[config.mk]
export PLATFORM = ihp-sg13g2
export DESIGN_NAME = gmii_tx_mac
export DESIGN_NICKNAME = d
export VERILOG_FILES = /design/src/rtl/eth_pkg.sv /design/src/rtl/crc32_d8.sv /design/src/rtl/gmii_tx_mac.sv
export SDC_FILE = /design/constraint.sdc
export NUM_CORES = 1
export LEC_CHECK = 0
export BUFFER_PORTS_ARGS = -buffer_cell sg13g2_buf_2
export CORE_MARGIN = 20
export CORE_UTILIZATION = 30
export CTS_CLUSTER_DIAMETER = 200
export CTS_CLUSTER_SIZE = 5
export DETAILED_ROUTE_END_ITERATION = 7
export SLEW_MARGIN = 20
export SYNTH_ARGS = -nofsm -noshare
export SYNTH_HDL_FRONTEND = slang
export SYNTH_SLANG_ARGS = --single-unit
[constraint.sdc]
create_clock -name clk -period 1.75 [get_ports clk]
set_clock_uncertainty 0.15 [all_clocks]
set_input_delay 0.0875 -clock clk [delete_from_list [all_inputs] [get_ports clk]]
set_output_delay 0.0875 -clock clk [all_outputs]
set_load 0.01 [all_outputs]
[src/rtl/eth_pkg.sv]
// Shared Ethernet constants and the GMII transmit state encoding.
package eth_pkg;
    localparam logic [7:0]  PREAMBLE_BYTE   = 8'h55;
    localparam logic [7:0]  SFD_BYTE        = 8'hD5;
    localparam logic [31:0] CRC32_POLY_REFL = 32'hEDB88320;
    localparam logic [31:0] CRC32_INIT      = 32'hFFFFFFFF;
    localparam logic [31:0] CRC32_RESIDUE   = 32'hDEBB20E3;

    typedef enum logic [2:0] {
        S_IDLE,
        S_PRE,
        S_SFD,
        S_DATA,
        S_PAD,
        S_FCS,
        S_IFG
    } tx_state_t;
endpackage

[src/rtl/crc32_d8.sv]
// Byte-wide reflected CRC-32 next-state function, shared by the TX MAC and RX checker.
module crc32_d8
    import eth_pkg::*;
(
    input  logic [31:0] crc,
    input  logic [7:0]  data,
    output logic [31:0] crc_next
);
    always_comb begin
        crc_next = crc ^ {24'h000000, data};
        for (int i = 0; i < 8; i++) begin
            crc_next = crc_next[0] ? ((crc_next >> 1) ^ CRC32_POLY_REFL) : (crc_next >> 1);
        end
    end
endmodule

[src/rtl/gmii_tx_mac.sv]
// GMII transmit MAC: preamble/SFD, FIFO payload, zero pad, optional FCS and enforced IFG.
module gmii_tx_mac
    import eth_pkg::*;
#(
    parameter int PREAMBLE_LEN = 7,
    parameter int IFG_LEN      = 12,
    parameter int MIN_FRAME    = 60,
    parameter int APPEND_FCS   = 1,
    parameter int LEN_W        = 11,
    parameter int SYNC_STAGES  = 3
) (
    input  logic             clk,
    input  logic             rst,
    input  logic [7:0]       fifo_data,
    input  logic             fifo_empty,
    output logic             fifo_rd,
    input  logic [LEN_W-1:0] len,
    input  logic             len_req,
    output logic             len_ack,
    output logic [7:0]       gmii_tx_data,
    output logic             gmii_tx_en,
    output logic             gmii_tx_er,
    output logic             busy,
    output logic             underflow
);
    localparam int PRE_W = (PREAMBLE_LEN > 1) ? $clog2(PREAMBLE_LEN) : 1;
    localparam int PAD_W = (MIN_FRAME > 1) ? $clog2(MIN_FRAME) : 1;
    localparam int IFG_W = (IFG_LEN > 1) ? $clog2(IFG_LEN) : 1;
    localparam logic [PRE_W-1:0] PRE_TOP = PRE_W'(PREAMBLE_LEN - 1);
    localparam logic [PAD_W-1:0] PAD_TOP = PAD_W'((MIN_FRAME > 0) ? MIN_FRAME - 1 : 0);
    localparam logic [IFG_W-1:0] IFG_TOP = IFG_W'(IFG_LEN - 1);
    localparam logic [LEN_W-1:0] MIN_L   = LEN_W'(MIN_FRAME);
    localparam tx_state_t        TAIL    = (APPEND_FCS != 0) ? S_FCS : S_IFG;

    tx_state_t              state;
    logic [SYNC_STAGES-1:0] req_sync;
    logic                   req_s;
    logic [LEN_W-1:0]       len_r;
    logic [LEN_W-1:0]       remaining;
    logic [PRE_W-1:0]       pre_cnt;
    logic [PAD_W-1:0]       pad_cnt;
    logic [IFG_W-1:0]       ifg_cnt;
    logic [1:0]             fcs_cnt;
    logic                   uf_seen;
    logic [31:0]            crc;
    logic [31:0]            crc_next;
    logic [7:0]             crc_in;
    logic [7:0]             fcs_byte;
    logic                   pad_needed;

    assign req_s      = req_sync[SYNC_STAGES-1];
    assign busy       = (state != S_IDLE);
    assign fifo_rd    = !rst && (state == S_DATA) && !fifo_empty && (remaining != '0);
    assign crc_in     = (state == S_PAD) ? 8'h00 : fifo_data;
    assign pad_needed = (len_r < MIN_L);
    // fcs_cnt counts 3..0, so ~fcs_cnt selects bytes 0..3 of ~crc (LSB first).
    assign fcs_byte   = 8'((~crc) >> {~fcs_cnt, 3'b000});

    crc32_d8 u_crc (
        .crc      (crc),
        .data     (crc_in),
        .crc_next (crc_next)
    );

    always_ff @(posedge clk) begin
        if (rst) begin
            state        <= S_IDLE;
            req_sync     <= '0;
            len_ack      <= 1'b0;
            gmii_tx_data <= 8'h00;
            gmii_tx_en   <= 1'b0;
            gmii_tx_er   <= 1'b0;
            underflow    <= 1'b0;
            uf_seen      <= 1'b0;
            remaining    <= '0;
            pre_cnt      <= '0;
            pad_cnt      <= '0;
            ifg_cnt      <= '0;
            fcs_cnt      <= '0;
        end else begin
            req_sync     <= {req_sync[SYNC_STAGES-2:0], len_req};
            gmii_tx_data <= 8'h00;
            gmii_tx_en   <= 1'b0;
            gmii_tx_er   <= 1'b0;
            underflow    <= 1'b0;
            if (!req_s) len_ack <= 1'b0;

            case (state)
                S_IDLE: begin
                    // A zero-length request is acknowledged but never leaves IDLE.
                    if (req_s && !len_ack) begin
                        len_ack   <= 1'b1;
                        len_r     <= len;
                        remaining <= len;
                        uf_seen   <= 1'b0;
                        pre_cnt   <= PRE_TOP;
                        if (len != '0) state <= S_PRE;
                    end
                end
                S_PRE: begin
                    gmii_tx_en   <= 1'b1;
                    gmii_tx_data <= PREAMBLE_BYTE;
                    if (pre_cnt == '0) state <= S_SFD;
                    else pre_cnt <= pre_cnt - 1'b1;
                end
                S_SFD: begin
                    gmii_tx_en   <= 1'b1;
                    gmii_tx_data <= SFD_BYTE;
                    crc          <= CRC32_INIT;
                    pad_cnt      <= PAD_TOP - len_r[PAD_W-1:0];
                    fcs_cnt      <= 2'd3;
                    ifg_cnt      <= IFG_TOP;
                    state        <= S_DATA;
                end
                S_DATA: begin
                    gmii_tx_en <= 1'b1;
                    if (fifo_rd) begin
                        gmii_tx_data <= fifo_data;
                        crc          <= crc_next;
                        remaining    <= remaining - 1'b1;
                        if (remaining == LEN_W'(1)) state <= pad_needed ? S_PAD : TAIL;
                    end else begin
                        // Stall: byte count and CRC hold, the cycle is marked as an error.
                        gmii_tx_er <= 1'b1;
                        underflow  <= !uf_seen;
                        uf_seen    <= 1'b1;
                    end
                end
                S_PAD: begin
                    gmii_tx_en <= 1'b1;
                    crc        <= crc_next;
                    if (pad_cnt == '0) state <= TAIL;
                    else pad_cnt <= pad_cnt - 1'b1;
                end
                S_FCS: begin
                    gmii_tx_en   <= 1'b1;
                    gmii_tx_data <= fcs_byte;
                    if (fcs_cnt == 2'd0) state <= S_IFG;
                    else fcs_cnt <= fcs_cnt - 1'b1;
                end
                S_IFG: begin
                    if (ifg_cnt == '0) state <= S_IDLE;
                    else ifg_cnt <= ifg_cnt - 1'b1;
                end
                default: state <= S_IDLE;
            endcase
        end
    end
endmodule

==> flow_summary.ini, run 1 <==
[outcome]
outcome = finished, violations left
violations = max-fanout violations

[timing]
worst_slew_pin_slew_ns = 0.334
period_share = 0.951
min_period_ns = 1.66
final-max-slew-violation-count = 0
setup_ws_ns = 0.0858
finalSetupViolations = 0
finalHoldViolations = 0
drv_fanout = 1
max_slew_margin = 0.867
max_freq_mhz = 601

[route]
num_vias = 4351
wl_per_cell_um = 23.6
drtAntennaViolNets = 0
drtPass1Iterations = 4
drc_errors = 0
drtIter0Drc = 237
vias_per_cell = 5.64
drt-total-wl_um = 18300

[worst_setup_path]
reg2reg_setup_slack_ns = 0.09
reg2reg_depth = 8
end_kind = flop
arrival_ns = 1.66
worstReg2RegStart = state[1]
crit_start = state[1]
crit_required_ns = 1.75
crit_type = flop to flop
critPathMaxFanout = 7
startpoint_type = flop
crit_end = crc[20]
reg2reg_to = crc[20]

[placement]
place_hpwl_um = 14200
place_area_um2 = 10600
detailedPlace.worstSlack_ns = 0.0207
place.gp.congestion = 0.468
port_buffers = 36

[worst_hold_path]
hold_start = uf_seen
holdCritPathClass = flop to flop

[pwr]
p_per_area_nw_per_um2 = 762
p_sw_frac = 0.288
clock_power_share = 0.222
worst_ir_drop_vdd_v = 0.00884
power_frac_seq = 0.409
p_leak_nw = 1270
pwr-share-comb = 0.369
internal_power_w = 0.00643
switching_power_w = 0.00260

[flow_run]
drv_cap = 0

[die]
die_x_um = 219
initial_core_util = 0.309
n_tap_cell = 0
die_area_um2 = 47800
core_um2 = 31000
rows = 46
dieHeight_um = 219
ios = 37

[clocking]
clock-root-buffer = buf_8
cts_num_sinks = 88
clk_pin_slew_worst_paths_ns = 0.03
cts_buffer_depth = 2
htreeDepth = 4
cts_tree = built
clock_latency_ns = 0.30
cts_inserted_buffers = 17

[layout]
nNetsFinal = 789
utilization = 0.383
final_common_cell = tiehi
diodes = 0
final_cell_area_um2 = 11900
most-common-layout-cells = 88 x tiehi, 87 x dfrbpq_1, 74 x xnor2_1
area_growth_pct = 24.0
drive_above_1_share = 0.0997

[logic_synthesis]
postSynthAreaPerCell_um2 = 16.5
ys_ff_latch = 88
syn_area_um2 = 9570
yosysWarnings = 1
ys_seq_area_frac = 0.451
ys_types = 35
netlist_instances = 580

[grt]
grtUsageTotal = 0.0526
grt_overflow = 0
grt_pass1_wl_um = 28600
antenna_found_initial = 0
first_global_vias = 4443
grt_start_max_net_pins = 17
[metrics by stage]
step	hold slack, ns	cells	TNS (ns)	total power [W]
detailed placement	0.0944	718	0	0.00694
global placement	0.0936	718	0	0.00691
CTS	0.102	766	0	0.00903
global route	0.110	772	-0.0680	0.00951
finish	0.0995	772	0	0.00904
floorplan	0.0276	667	0	0.00619
[cells in the mapped netlist, drive strengths merged]
master | n | area, um2
o21ai | 34 | 308
inv | 52 | 283
xor2 | 16 | 232
nand4 | 1 | 10.9
nor3 | 18 | 163
and2 | 4 | 36.3
nand2 | 27 | 200
dfrbpq | 88 | 4310
xnor2 | 74 | 1070
nor2 | 59 | 435
and4 | 3 | 43.5
or2 | 6 | 54.4
a21oi | 23 | 209
nor4 | 9 | 120
nand3b | 2 | 25.4
or3 | 3 | 38.1
a221oi | 6 | 87.1
nor2b | 10 | 98.0
nand3 | 7 | 63.5
a21o | 4 | 50.8
a22oi | 54 | 586
mux2 | 19 | 345
buf | 41 | 368
nand2b | 10 | 96.2
tiehi | 1 | 7.26
mux4 | 8 | 305
or4 | 1 | 14.5
[worst max-delay path: stages, from the launching register on]
cell and delay, ns:
dfrbpq_1 0.17, nand2b_2 0.15, o21ai_1 0.17, xnor2_1 0.15, xnor2_1 0.13, xnor2_1 0.17
buf_8 0.13, mux2_1 0.17, nor4_2 0.12
[flip-flops by register name, indices dropped and copies added, names as in the netlist]
register and flops:
pre_cnt 3, state 3, gmii_tx_er 1, len_ack 1, crc 32, uf_seen 1, underflow 1, gmii_tx_en 1
len_r 11, ifg_cnt 4, pad_cnt 6, remaining 11, gmii_tx_data 8, req_sync 3, fcs_cnt 2
[worst min path at each step]
stage                  end  slack, ns  cells after the start
3_3_place_gp     underflow       0.09                      1
4_1_cts          underflow       0.10                      1
2_1_floorplan  req_sync[0]       0.03                      1
6_report         underflow        0.1                      1
5_1_grt          underflow       0.11                      1
3_5_place_dp     underflow       0.09                      1
[cell type report]
| cell class | instances | area [um2] |
|---|---|---|
| flip-flops and latches | 88 | 4310 |
| multi-input cells | 398 | 4610 |
| tie cells | 88 | 639 |
| clock inverters | 8 | 43.5 |
| inverters | 52 | 283 |
| clock buffers | 17 | 749 |
| repair buffers | 121 | 1230 |
| fillers | 1917 | 19100 |
[power by group through the flow]
| stage | sequential, W | combinational [W] | clock [W] |
|---|---|---|---|
| finish | 0.00369 | 0.00334 | 0.00201 |
| global route | 0.00374 | 0.00364 | 0.00213 |
| CTS | 0.00369 | 0.00329 | 0.00205 |
| detailed placement | 0.00372 | 0.00322 | 0 |
| global placement | 0.00371 | 0.00320 | 0 |
| floorplan | 0.00358 | 0.00261 | 0 |
[layer usage]
layer | vias up | GRT usage | routed length [um]
Metal3 | 65 | 0.0841 | 8130
Metal4 | 0 | 0.00101 | 478
Metal2 | 1949 | 0.130 | 9650
Metal5 | - | 0 | 0
Metal1 | 2337 | - | -
[kinds of logic after synthesis]
group,Yosys count,synth area share
muxes,27,0.0679
xor gates and xnor gates,90,0.137
buffers and inverters,93,0.0681
and+or+nand+nor,160,0.146
AOI/OAI and AO/OA,121,0.130
other,1,0.000759
DFF,88,0.451
[repair_timing]
item / CTS / global route
hold buffers: 22 / 0
setup buffers: 1 / 6
resized for setup: 0 / 5
pin swaps: 1 / 3
endpoints found under the hold margin: 34 / 0
endpoints found under the setup margin: 1 / 36
Power figures use the tool's default switching activity.
==> inputs of run 2 (changes only) <==
--- a/config.mk
+++ b/config.mk
@@ -5,13 +5,15 @@
 export SDC_FILE = /design/constraint.sdc
 export NUM_CORES = 1
 export LEC_CHECK = 0
-export BUFFER_PORTS_ARGS = -buffer_cell sg13g2_buf_2
+export BUFFER_PORTS_ARGS = -buffer_cell sg13g2_buf_1
 export CORE_MARGIN = 20
 export CORE_UTILIZATION = 30
 export CTS_CLUSTER_DIAMETER = 200
 export CTS_CLUSTER_SIZE = 5
 export DETAILED_ROUTE_END_ITERATION = 7
+export GPL_TIMING_DRIVEN = 0
 export SLEW_MARGIN = 20
 export SYNTH_ARGS = -nofsm -noshare
 export SYNTH_HDL_FRONTEND = slang
 export SYNTH_SLANG_ARGS = --single-unit
+export TNS_END_PERCENT = 5
==> flow_summary.ini, run 2 (synthesized netlist as in run 1, its figures left out) <==
[layout]
final_cell_area_um2 = 12200
drive_above_1_share = 0.0926
final_common_cell = tiehi
top_register = crc
area_growth_pct = 27.3
largest_registers = crc (32), len_r (11), remaining (11)
largest_reg_flops = 32
nNetsFinal = 805
diodes = 0
most-common-layout-cells = 88 x tiehi, 87 x dfrbpq_1, 79 x buf_1

[grt]
grt-busiest-layer = Metal2
antenna_found_initial = 0
grtUsagemetal4 = 0.00101
use_metal3 = 0.0952
grt_overflow = 0
grt_pass1_wl_um = 31900
first_global_vias = 4627
grtUsageTotal = 0.0590
grt.metal2_usage = 0.145
grt_start_max_net_pins = 17

[worst_setup_path]
reg2reg_setup_slack_ns = 0.01
critPathMaxFanout = 8
arrival_ns = 1.74
crit_type = flop to flop
startpoint_type = flop
end_kind = flop
crit_required_ns = 1.75

[outcome]
violations = max-fanout violations
outcome = finished, violations left

[route]
drc_errors = 0
drtPass1Iterations = 4
num_vias = 4623
vias_per_cell = 5.87
drtIter0Drc = 268
drtAntennaViolNets = 0
drt-total-wl_um = 20700
wl_per_cell_um = 26.2

[placement]
place.gp.congestion = 0.469
detailedPlace.worstSlack_ns = -0.425
place_area_um2 = 10600
port_buffers = 34
place_hpwl_um = 15600

[clocking]
cts_inserted_buffers = 17
cts_tree = built
cts_num_sinks = 88
clock_latency_ns = 0.30
htreeDepth = 4
clk_pin_slew_worst_paths_ns = 0.03
clock-root-buffer = buf_8
cts_buffer_depth = 2

[timing]
finalHoldViolations = 0
fin_tns_setup_ns = 0
period_share = 0.994
final-max-slew-violation-count = 0
max_freq_mhz = 575
hold_ws_ns = 0.0314
max_slew_margin = 0.863
drv_fanout = 1
worst_slew_pin_slew_ns = 0.344
rsz0062_at_grt = yes
finalSetupViolations = 0
min_period_ns = 1.74
setup_ws_ns = 0.0102

[die]
ios = 37
initial_core_util = 0.309
n_tap_cell = 0
die_area_um2 = 47800
rows = 46
dieHeight_um = 219
core_um2 = 31000
die_x_um = 219

[worst_hold_path]
holdCritPathClass = primary input to flop

[pwr]
p_per_area_nw_per_um2 = 763
worst_ir_drop_vdd_v = 0.00712
p_leak_nw = 1250

[flow_run]
drv_cap = 0
run 2: cell types whose count changed in the layout (fill, tap and decap cells not counted):
cell,before,now
dlygate4sd3_1,22,20
buf_1,50,79
nand2_1,26,24
nand2_2,1,3
inv_1,60,59
nor3_2,0,3
inv_2,0,1
buf_4,1,11
nor3_1,18,15
buf_2,44,13
nand2b_2,1,2
nand2b_1,9,8
buf_8,5,15
run 2: final timing paths:
path | startpoint | to | depth (start not counted)
hold / removal | fifo_data[2] | gmii_tx_data[2] | 3
setup reg to reg | state[1] | crc[23] | 9
setup / recovery | state[1] | crc[23] | 9
hold reg to reg | uf_seen | underflow | 1
run 2: per-stage QoR:
step / total power, W / cells / utilization
floorplan: 0.00619 / 667 / -
global placement: 0.00680 / 701 / 0.337
detailed placement: 0.00691 / 725 / 0.343
CTS: 0.00909 / 772 / 0.385
global route: 0.00971 / 788 / 0.393
finish: 0.00930 / 788 / 0.393
run 2: what timing repair did:
action	in CTS	in global routing
gates resized for setup	37	21
pin swaps	2	16
setup buffers	2	18
endpoints found under the setup margin	59	48
hold buffers	20	0
endpoints found under the hold margin	31	0
cloned	0	0
run 2: power breakdown:
group | total [W] | switching, W | internal (W)
Combinational | 0.00362 | 0.00182 | 0.00180
Clock | 0.00204 | 0.000660 | 0.00138
Sequential | 0.00363 | 0.000234 | 0.00340
Total | 0.00930 | 0.00272 | 0.00658
run 2: area by class of cell:
| cell class | count | area, um2 |
|---|---|---|
| Clock buffer | 17 | 749 |
| Inverter | 52 | 285 |
| Buffer | 39 | 430 |
| Tie cell | 88 | 639 |
| Clock inverter | 8 | 43.5 |
| Timing Repair Buffer | 98 | 1080 |
| Sequential cell | 88 | 4310 |
| Multi-Input combinational cell | 398 | 4640 |
| Fill cell | 1943 | 18800 |
run 2: metal layers:
| layer | up-vias | routed length (um) |
|---|---|---|
| Metal5 | - | 0 |
| Metal4 | 0 | 943 |
| Metal3 | 149 | 9010 |
| Metal2 | 2095 | 10700 |
| Metal1 | 2379 | - |
run 2: critical path, stage by stage (launching register included):
cell and delay [ns]:
dfrbpq_1 0.18, buf_8 0.08, nand2b_2 0.18, o21ai_1 0.14, xnor2_1 0.19, xnor2_1 0.14
xnor2_1 0.13, buf_8 0.12, mux2_1 0.17, nor4_2 0.11
==> inputs of run 3 (changes only) <==
--- a/config.mk
+++ b/config.mk
@@ -12,6 +12,7 @@
 export CTS_CLUSTER_SIZE = 5
 export DETAILED_ROUTE_END_ITERATION = 7
 export GPL_TIMING_DRIVEN = 0
+export PLACE_DENSITY = 0.58
 export SLEW_MARGIN = 20
 export SYNTH_ARGS = -nofsm -noshare
 export SYNTH_HDL_FRONTEND = slang
==> flow_summary.ini, run 3 (synthesized netlist as in run 1, its figures left out) <==
[outcome]
outcome = finished, violations left
violations = max-fanout violations

[layout]
nFillCells = 1950
final_cells = 779
diodes = 0
area_growth_pct = 26.4
largest_reg_flops = 32
final_cell_area_um2 = 12100
top_register = crc
largest_registers = crc (32), len_r (11), remaining (11)
drive_above_1_share = 0.0886
nNetsFinal = 796
most-common-layout-cells = 88 x dfrbpq_1, 88 x tiehi, 74 x xnor2_1

[worst_setup_path]
slowest_stage = xnor2_1
arrival_ns = 1.71
worst_path_most_repeated_cell = xnor2_1
startpoint_type = flop
crit_required_ns = 1.77
cp_cell_sequence = buf_8 -> nand2b_2 -> o21ai_1 -> xnor2_1 -> xnor2_1 -> xnor2_1 -> buf_8 -> mux2_1 -> nor4_2
crit_type = flop to flop
end_kind = flop
cpPeakStageDelay_ns = 0.19
critPathMaxFanout = 8

[placement]
detailedPlace.worstSlack_ns = -0.440
place.gp.congestion = 0.465
place_area_um2 = 10600
place_inst = 725
place_hpwl_um = 15900
port_buffers = 34

[clocking]
cts_num_sinks = 88
cts_inserted_buffers = 17
clock-root-buffer = buf_8
clk_pin_slew_worst_paths_ns = 0.03
clock_latency_ns = 0.30
cts_tree = built
htreeDepth = 4
cts_buffer_depth = 2

[die]
core_um2 = 31000
rows = 46
die_x_um = 219
initial_core_util = 0.309
die_area_um2 = 47800
ios = 37
n_tap_cell = 0
dieHeight_um = 219

[timing]
final-max-slew-violation-count = 0
rsz0062_at_grt = yes
finalHoldViolations = 0
setup_ws_ns = 0.0596
finalSetupViolations = 0
max_freq_mhz = 592
drv_fanout = 1
max_slew_margin = 0.872
period_share = 0.966
fin_tns_setup_ns = 0
min_period_ns = 1.69
worst_slew_pin_slew_ns = 0.321

[pwr]
p_per_area_nw_per_um2 = 760
worst_ir_drop_vdd_v = 0.0229
p_leak_nw = 1250

[route]
drtIter0Drc = 254
drc_errors = 0
drtPass1Iterations = 4
drt-total-wl_um = 20800
wl_per_cell_um = 26.8
drtAntennaViolNets = 0
num_vias = 4532
vias_per_cell = 5.82

[flow_run]
drv_cap = 0

[worst_hold_path]
holdCritPathClass = primary input to flop

[grt]
grt_pass1_wl_um = 31700
antenna_found_initial = 0
grt_overflow = 0
grtUsageTotal = 0.0594
grt_start_max_net_pins = 17
first_global_vias = 4670
[run 3: cell types whose count changed in the layout (fill, tap and decap cells not counted), sizes merged]
cell | before | now
buf | 134 | 126
dlygate4sd3 | 20 | 19
[run 3: per-stage QoR]
step           utilization  hold slack [ns]  power (W)
3_5_place_dp         0.343           0.0938    0.00693
4_1_cts              0.385          0.00508    0.00911
6_report             0.390           0.0196    0.00919
5_1_grt              0.390           0.0146    0.00963
2_1_floorplan            -           0.0276    0.00619
3_3_place_gp         0.337           0.0869    0.00684
[run 3: layout make-up]
class | count | area, um2 | share of cell area
Multi-Input combinational cell | 398 | 4620 | 0.383
Sequential cell | 88 | 4310 | 0.357
Timing Repair Buffer | 89 | 1000 | 0.0827
Clock buffer | 17 | 749 | 0.0620
Tie cell | 88 | 639 | 0.0528
Buffer | 39 | 437 | 0.0362
Inverter | 52 | 287 | 0.0237
Clock inverter | 8 | 43.5 | 0.00360
[run 3: what timing repair did]
item / CTS / global route
gates resized for setup: 40 / 18
gates cloned: 0 / 0
endpoints found under the hold margin: 30 / 1
pin swaps: 3 / 13
hold buffers: 18 / 1
setup buffers: 5 / 7
endpoints found under the setup margin: 57 / 44
[run 3: critical path: cells and delay by family (launching register included)]
family	cells	cell delay, ns
flip-flops	1	0.18
XOR/XNOR	3	0.46
AO/OA/AOI/OAI	1	0.15
multiplexers	1	0.17
buffers and inverters	2	0.20
AND/OR/NAND/NOR	2	0.25
[run 3: path summary, 6_finish.rpt]
path,end,startpoint,slack [ns],cells past startpoint
hold / removal,gmii_tx_en,rst,0.02,4
setup reg to reg,crc[20],state[1],0.06,9
setup / recovery,crc[20],state[1],0.06,9
hold reg to reg,req_sync[1],req_sync[0],0.11,1
[run 3: metal layers]
metal   routed length (um)  GRT usage
Metal2               10700      0.146
Metal3                9420     0.0954
Metal4                 674    0.00221
Metal5                   7          0
[run 3: power by group]
group	internal, W	switching, W
Combinational	0.00173	0.00178
Sequential	0.00340	0.000239
Clock	0.00138	0.000654
Total	0.00651	0.00268
